### src/rtl/mem_responder.sv
// Memory-side responder: 2**ADDR_W x DATA_W storage with registered read data,
// a clear sweep after reset, sticky read/write conflict flag and saturating activity counters.
module mem_responder #(
   parameter int                ADDR_W   = 5,
   parameter int                DATA_W   = 8,
   parameter int                CNT_W    = 16,
   parameter logic [DATA_W-1:0] INIT_VAL = '0
) (
   input  logic              clk,
   input  logic              rst_n,
   input  logic              read,
   input  logic              write,
   input  logic [ADDR_W-1:0] addr,
   input  logic [DATA_W-1:0] data_in,
   output logic [DATA_W-1:0] data_out,
   output logic              rd_valid,
   output logic              ready,
   output logic              err,
   input  logic              err_clr,
   output logic [CNT_W-1:0]  wr_count,
   output logic [CNT_W-1:0]  rd_count
);

   localparam int DEPTH = 2 ** ADDR_W;
   // One extra sweep bit: the cycle after the last word marks sweep completion.
   localparam logic [ADDR_W:0] SWEEP_END = (ADDR_W + 1)'(DEPTH);

   typedef enum logic {INIT, RUN} state_t;

   state_t              state_q, state_d;
   logic [ADDR_W:0]     sweep_q, sweep_d;
   logic [DATA_W-1:0]   data_out_q, data_out_d;
   logic                rd_valid_q, rd_valid_d;
   logic                ready_q, ready_d;
   logic                err_q, err_d;
   logic [CNT_W-1:0]    wr_count_q, wr_count_d;
   logic [CNT_W-1:0]    rd_count_q, rd_count_d;

   logic [DATA_W-1:0]   mem_q [DEPTH];
   logic                mem_we;
   logic [ADDR_W-1:0]   mem_waddr;
   logic [DATA_W-1:0]   mem_wdata;

   always_comb begin
      state_d    = state_q;
      sweep_d    = sweep_q;
      data_out_d = data_out_q;
      rd_valid_d = 1'b0;
      ready_d    = ready_q;
      err_d      = err_q;
      wr_count_d = wr_count_q;
      rd_count_d = rd_count_q;
      mem_we     = 1'b0;
      mem_waddr  = addr;
      mem_wdata  = data_in;

      if (err_clr) err_d = 1'b0;

      case (state_q)
         INIT: begin
            if (sweep_q == SWEEP_END) begin
               state_d = RUN;
               ready_d = 1'b1;
            end else begin
               mem_we    = 1'b1;
               mem_waddr = sweep_q[ADDR_W-1:0];
               mem_wdata = INIT_VAL;
               sweep_d   = sweep_q + 1'b1;
            end
         end
         RUN: begin
            if (read && write) begin
               // A conflict wins over a simultaneous clear.
               err_d = 1'b1;
            end else if (write) begin
               mem_we = 1'b1;
               if (wr_count_q != '1) wr_count_d = wr_count_q + 1'b1;
            end else if (read) begin
               data_out_d = mem_q[addr];
               rd_valid_d = 1'b1;
               if (rd_count_q != '1) rd_count_d = rd_count_q + 1'b1;
            end
         end
         default: state_d = INIT;
      endcase
   end

   always_ff @(posedge clk) begin
      if (!rst_n) begin
         state_q    <= INIT;
         sweep_q    <= '0;
         data_out_q <= '0;
         rd_valid_q <= 1'b0;
         ready_q    <= 1'b0;
         err_q      <= 1'b0;
         wr_count_q <= '0;
         rd_count_q <= '0;
      end else begin
         state_q    <= state_d;
         sweep_q    <= sweep_d;
         data_out_q <= data_out_d;
         rd_valid_q <= rd_valid_d;
         ready_q    <= ready_d;
         err_q      <= err_d;
         wr_count_q <= wr_count_d;
         rd_count_q <= rd_count_d;
      end
   end

   always_ff @(posedge clk) begin
      if (rst_n && mem_we) mem_q[mem_waddr] <= mem_wdata;
   end

   assign data_out = data_out_q;
   assign rd_valid = rd_valid_q;
   assign ready    = ready_q;
   assign err      = err_q;
   assign wr_count = wr_count_q;
   assign rd_count = rd_count_q;

endmodule

### config.mk
export PLATFORM = ihp-sg13g2
export DESIGN_NAME = mem_responder
export DESIGN_NICKNAME = d
export VERILOG_FILES = /design/src/rtl/mem_responder.sv
export SDC_FILE = /design/constraint.sdc
export NUM_CORES = 1
export LEC_CHECK = 0
export ABC_AREA = 1
export BUFFER_PORTS_ARGS = -buffer_cell sg13g2_buf_2
export CAP_MARGIN = 5
export CORE_ASPECT_RATIO = 2
export CORE_MARGIN = 20
export CORE_UTILIZATION = 45
export DETAILED_ROUTE_END_ITERATION = 8
export GPL_TIMING_DRIVEN = 0
export PLACE_DENSITY = 0.74
export SYNTH_ARGS = -nofsm -noshare
export SYNTH_HDL_FRONTEND = slang
export SYNTH_SLANG_ARGS = --single-unit
export TNS_END_PERCENT = 5
### constraint.sdc
create_clock -name clk -period 1.9 [get_ports clk]
set_input_delay 0.38 -clock clk [delete_from_list [all_inputs] [get_ports clk]]
set_output_delay 0.38 -clock clk [all_outputs]
set_load 0.02 [all_outputs]
==> metrics.md <==
| Metric | Value |
|---|---|
| Hpwl dp | `roughly 61 mm` |
| DP Area | `30,400 µm²` |
| Most frequent cells in the layout | `nand2_1, tiehi, dfrbpq_1` |
| Cell count of the worst hold path | `3` |
| Unrepaired setup endpoints after global routing | `true` |
| Slowest-stage cell, CP | `dfrbpq_1` |
| Num tapcells | `0` |
| Setup violators final | `0` |
| Clock transition at the registers of the reported paths | `about 0.03 ns` |
| Net load switching power | `between 2 and 2.5 mW` |
| Period utilisation layout | `~100%` |
| Layout cell share with drive strength beyond 1 | `12.8%` |
| MaxCap Viol Count | `0` |
| Drt first pass iters | `5` |
| Sequential fraction of the synthesis area | `a little under three fifths` |
| Metal4 Usage GRT | `6.24%` |
| Cell Rows | `90` |
| Inserted Clock Buffers | `48` |
| Sw Ratio | `between 10% and 20%` |
| FF-to-FF Start | `sweep_q[2]$_SDFFE_PN0P_` |
| Hold Crit Start | `rst_n` |
| Leak Pwr | `between 1500 and 2000 nW` |
| Vias in the first global route | `roughly 13,000` |
| Hold buffers post-CTS | `0` |
| Die area | `~80,000 µm²` |
| DRT iter0 DRCs | `approximately 1,300` |
| Nets | `~2,300` |
| FF/Latch Area | `around 15,000 µm²` |
| Hold/Removal Path Class | `in2reg` |
| Gate count of the mapped netlist | `approximately 1,700` |
| Post-synth top flop | `dfrbpq_1` |
| Post-Synthesis Mean Instance Area | `between 15 and 20 µm²` |
| PnR worst setup slack | `0.00694 ns` |
| Mapped Area | `roughly 27,000 µm²` |
| Sequential Power Share | `between 50 and 60%` |
| Routability-driven placement congestion ratio | `0.559` |
| CTS tree | `built` |
| R2R Setup Slk | `just under 0.007 ns` |
| Largest cells by area after synthesis | `dfrbpq_1, nand2_1, o21ai_1` |
| Clk root buf | `buf_16` |
| WS Path Type | `reg2reg` |
| Worst Path Buf+Inv | `5` |
| Fin area | `between 30,000 and 40,000 µm²` |
| P per Cell Area | `448 nW/µm²` |
| Worst Path Required | `approximately 2.0 ns` |
| #FFs+latches synth | `306` |
| Yosys top cell area share | `a little under three fifths` |
| # DRC | `0` |
| Actual slew at the worst max-slew pin | `approximately 0.34 ns` |
| Largest net degree at the start of global routing | `9` |
| Metal3 wire length | `22.9 mm` |
| Routed vias | `between 10,000 and 15,000` |
| Die X | `around 210 µm` |
| Max incr delay on CP | `between 0.2 and 0.25 ns` |
| Clock Path Buffers | `3` |
| Grt ovf | `0` |
| Initial antenna violation count | `0` |
| Global-route usage over all layers | `about an eighth` |
| Worst EP arrival | `2.01 ns` |
| Metal4 routed WL | `roughly 15 mm` |
| # IOs | `61` |
| Multi-input logic area | `approximately 11,000 µm²` |
| Worst path top cell family by delay | `simple AND/OR/NAND/NOR gates` |
| Maximum VDD drop | `between 6 and 7 mV` |
| Antenna viol nets, final | `0` |
| Crit Path Max Fanout | `8` |
| Synth cell types | `29` |
| Crit-path cells | `nor4_2, nand3_1, nand2_2, buf_2, buf_4, a21oi_1, nand2b_1, nor2_1, buf_8, nand2_2, buf_2, buf_4, o21ai_1` |
| ANT cells | `0` |
| Routed len/inst | `between 30 and 40 µm` |
| Crit path launch type | `register` |
| Vert. Die Dim | `between 300 and 400 µm` |
| Hold Vio Cnt, Final | `0` |
| Synth area leader | `dfrbpq_1` |
| Max H-tree Level | `3` |
| Setup WS pre-CTS | `-0.648 ns` |
| First-pass GRT wire length | `approximately 110 mm` |
| Count of pins over their slew limit | `0` |
| GRT busiest layer | `Metal2` |
| DRT Metal2 WL | `roughly 39 mm` |
| Clock skew after layout | `0.00634 ns` |
| Synthesis-to-layout area growth | `25.9%` |
| Worst R2R End | `mem_q[6][6]$_DFFE_PP_` |
| DR vias/cell | `between 6 and 7` |
| Slew HR | `a little under nine tenths` |
| Port Buffers | `55` |
| Metal3 GRT Util | `about an eighth` |
| Leading cell type in the layout, fill and taps excluded | `nand2_1` |
| Outcome | `finished clean` |
| Reg2reg path depth | `13` |
| Max-fanout violation count | `0` |
| Gate power share | `under 10%` |
| CP endpoint kind | `register` |
| Metal2 usage | `around 33%` |
| Initial Util | `between 40% and 50%` |
| CTS Sinks | `around 300` |
| Core Box Area | `58,600 µm²` |
| Cell-internal power | `12.8 mW` |
| Synth warn | `1` |
| Fmax | `approximately 530 MHz` |
| DRT Wirelength | `between 70 and 80 mm` |
| WHS Endpoint | `data_out[7]$_SDFFE_PN0P_` |
| Fillcell total | `approximately 3,100` |
| Crit path time final | `between 1.5 and 2 ns` |
| Clk Latency, worst-skew pair | `0.27 ns` |
| Clk pwr share | `between 30% and 40%` |
## tightest hold or removal path: stages
cell     delay (ns)
buf_1          0.07
o21ai_1        0.05
a21oi_1        0.03
## worst max-delay path by stage
stage,cells past startpoint,from,endpoint,slack [ns]
CTS,14,sweep_q[1]$_SDFFE_PN0P_,mem_q[22][6]$_DFFE_PP_,0.001
global placement,9,addr[0],data_out[2]$_SDFFE_PN0P_,-0.37
finish,13,sweep_q[2]$_SDFFE_PN0P_,mem_q[6][6]$_DFFE_PP_,0.007
global route,13,sweep_q[2]$_SDFFE_PN0P_,mem_q[29][4]$_DFFE_PP_,-0.07
detailed placement,12,addr[0],data_out[2]$_SDFFE_PN0P_,-0.65
floorplan,12,rd_count[1]$_SDFFE_PN0P_,rd_count[10]$_SDFFE_PN0P_,0.25
## sequential cells by signal, indices dropped and copies added, names as in the netlist
| name | cells |
|---|---|
| err | 1 |
| wr_count | 16 |
| mem_q | 256 |
| state_q | 1 |
| sweep_q | 6 |
| rd_count | 16 |
| ready | 1 |
| data_out | 8 |
| rd_valid | 1 |
## cell type report
class / count / area share, %
Buffer: 126 / 3.26
Clock buffer: 50 / 6.70
Inverter: 88 / 1.43
Multi-Input combinational cell: 1162 / 31.3
Sequential cell: 306 / 44.3
Tie cell: 306 / 6.56
Timing Repair Buffer: 237 / 6.48
## power by group through the flow
stage	logic [mW]	registers (mW)	clock network, mW
floorplan	0.304	8.84	0
global placement	0.460	8.85	0
detailed placement	0.519	8.85	0
CTS	0.540	8.78	5.79
global route	0.630	8.78	6.01
finish	0.592	8.78	5.80
## cells by family after synthesis
group                     after synthesis  synth area share, %
and+or+nand+nor                       624                 18.1
AOI/OAI and AO/OA                     484                 17.0
DFF                                   306                 55.8
buffers and inverters                 215                 5.53
muxes                                  45                 3.04
xor gates and xnor gates                9                0.486
other                                   1               0.0270
## cells in the mapped netlist (2+ instances only)
| library cell | number |
|---|---|
| nand2_1 | 426 |
| a22oi_1 | 57 |
| xnor2_1 | 8 |
| nor3_2 | 5 |
| buf_8 | 3 |
| mux2_1 | 45 |
| nand2b_1 | 64 |
| nand4_1 | 3 |
| inv_1 | 87 |
| a21oi_1 | 136 |
| or2_1 | 2 |
| nor2b_1 | 5 |
| nor3_1 | 9 |
| nor2_2 | 4 |
| dfrbpq_1 | 306 |
| nand3_1 | 50 |
| a221oi_1 | 14 |
| nand2_2 | 10 |
| o21ai_1 | 276 |
| nor2_1 | 44 |
| buf_1 | 107 |
| buf_2 | 16 |
## timing repair
item                                    CTS  global route
pin swaps                                 9            27
setup buffers                            18            49
gates resized for setup                  93            87
endpoints found under the setup margin  270           239
## through the flow
stage	power (mW)	hold WS (ns)	utilization, %	std cells	TNS (ns)
after floorplan	9.15	0.263	-	1989	0
after CTS	15.1	0.258	56.5	2228	0
after detailed placement	9.37	0.279	51.9	2160	-88.54
final	15.2	0.284	57.8	2275	0
after global routing	15.4	0.273	57.8	2275	-3.24
after global placement	9.31	0.275	50.5	2044	-42.31
## per-layer routing
metal   vias up  share of wire (%)
Metal1     6783                  -
Metal2     6839                 50
Metal3     1061                 30
Metal4       51                 20
Metal5        -               0.30
No activity file was read; power rests on OpenSTA's default activity.
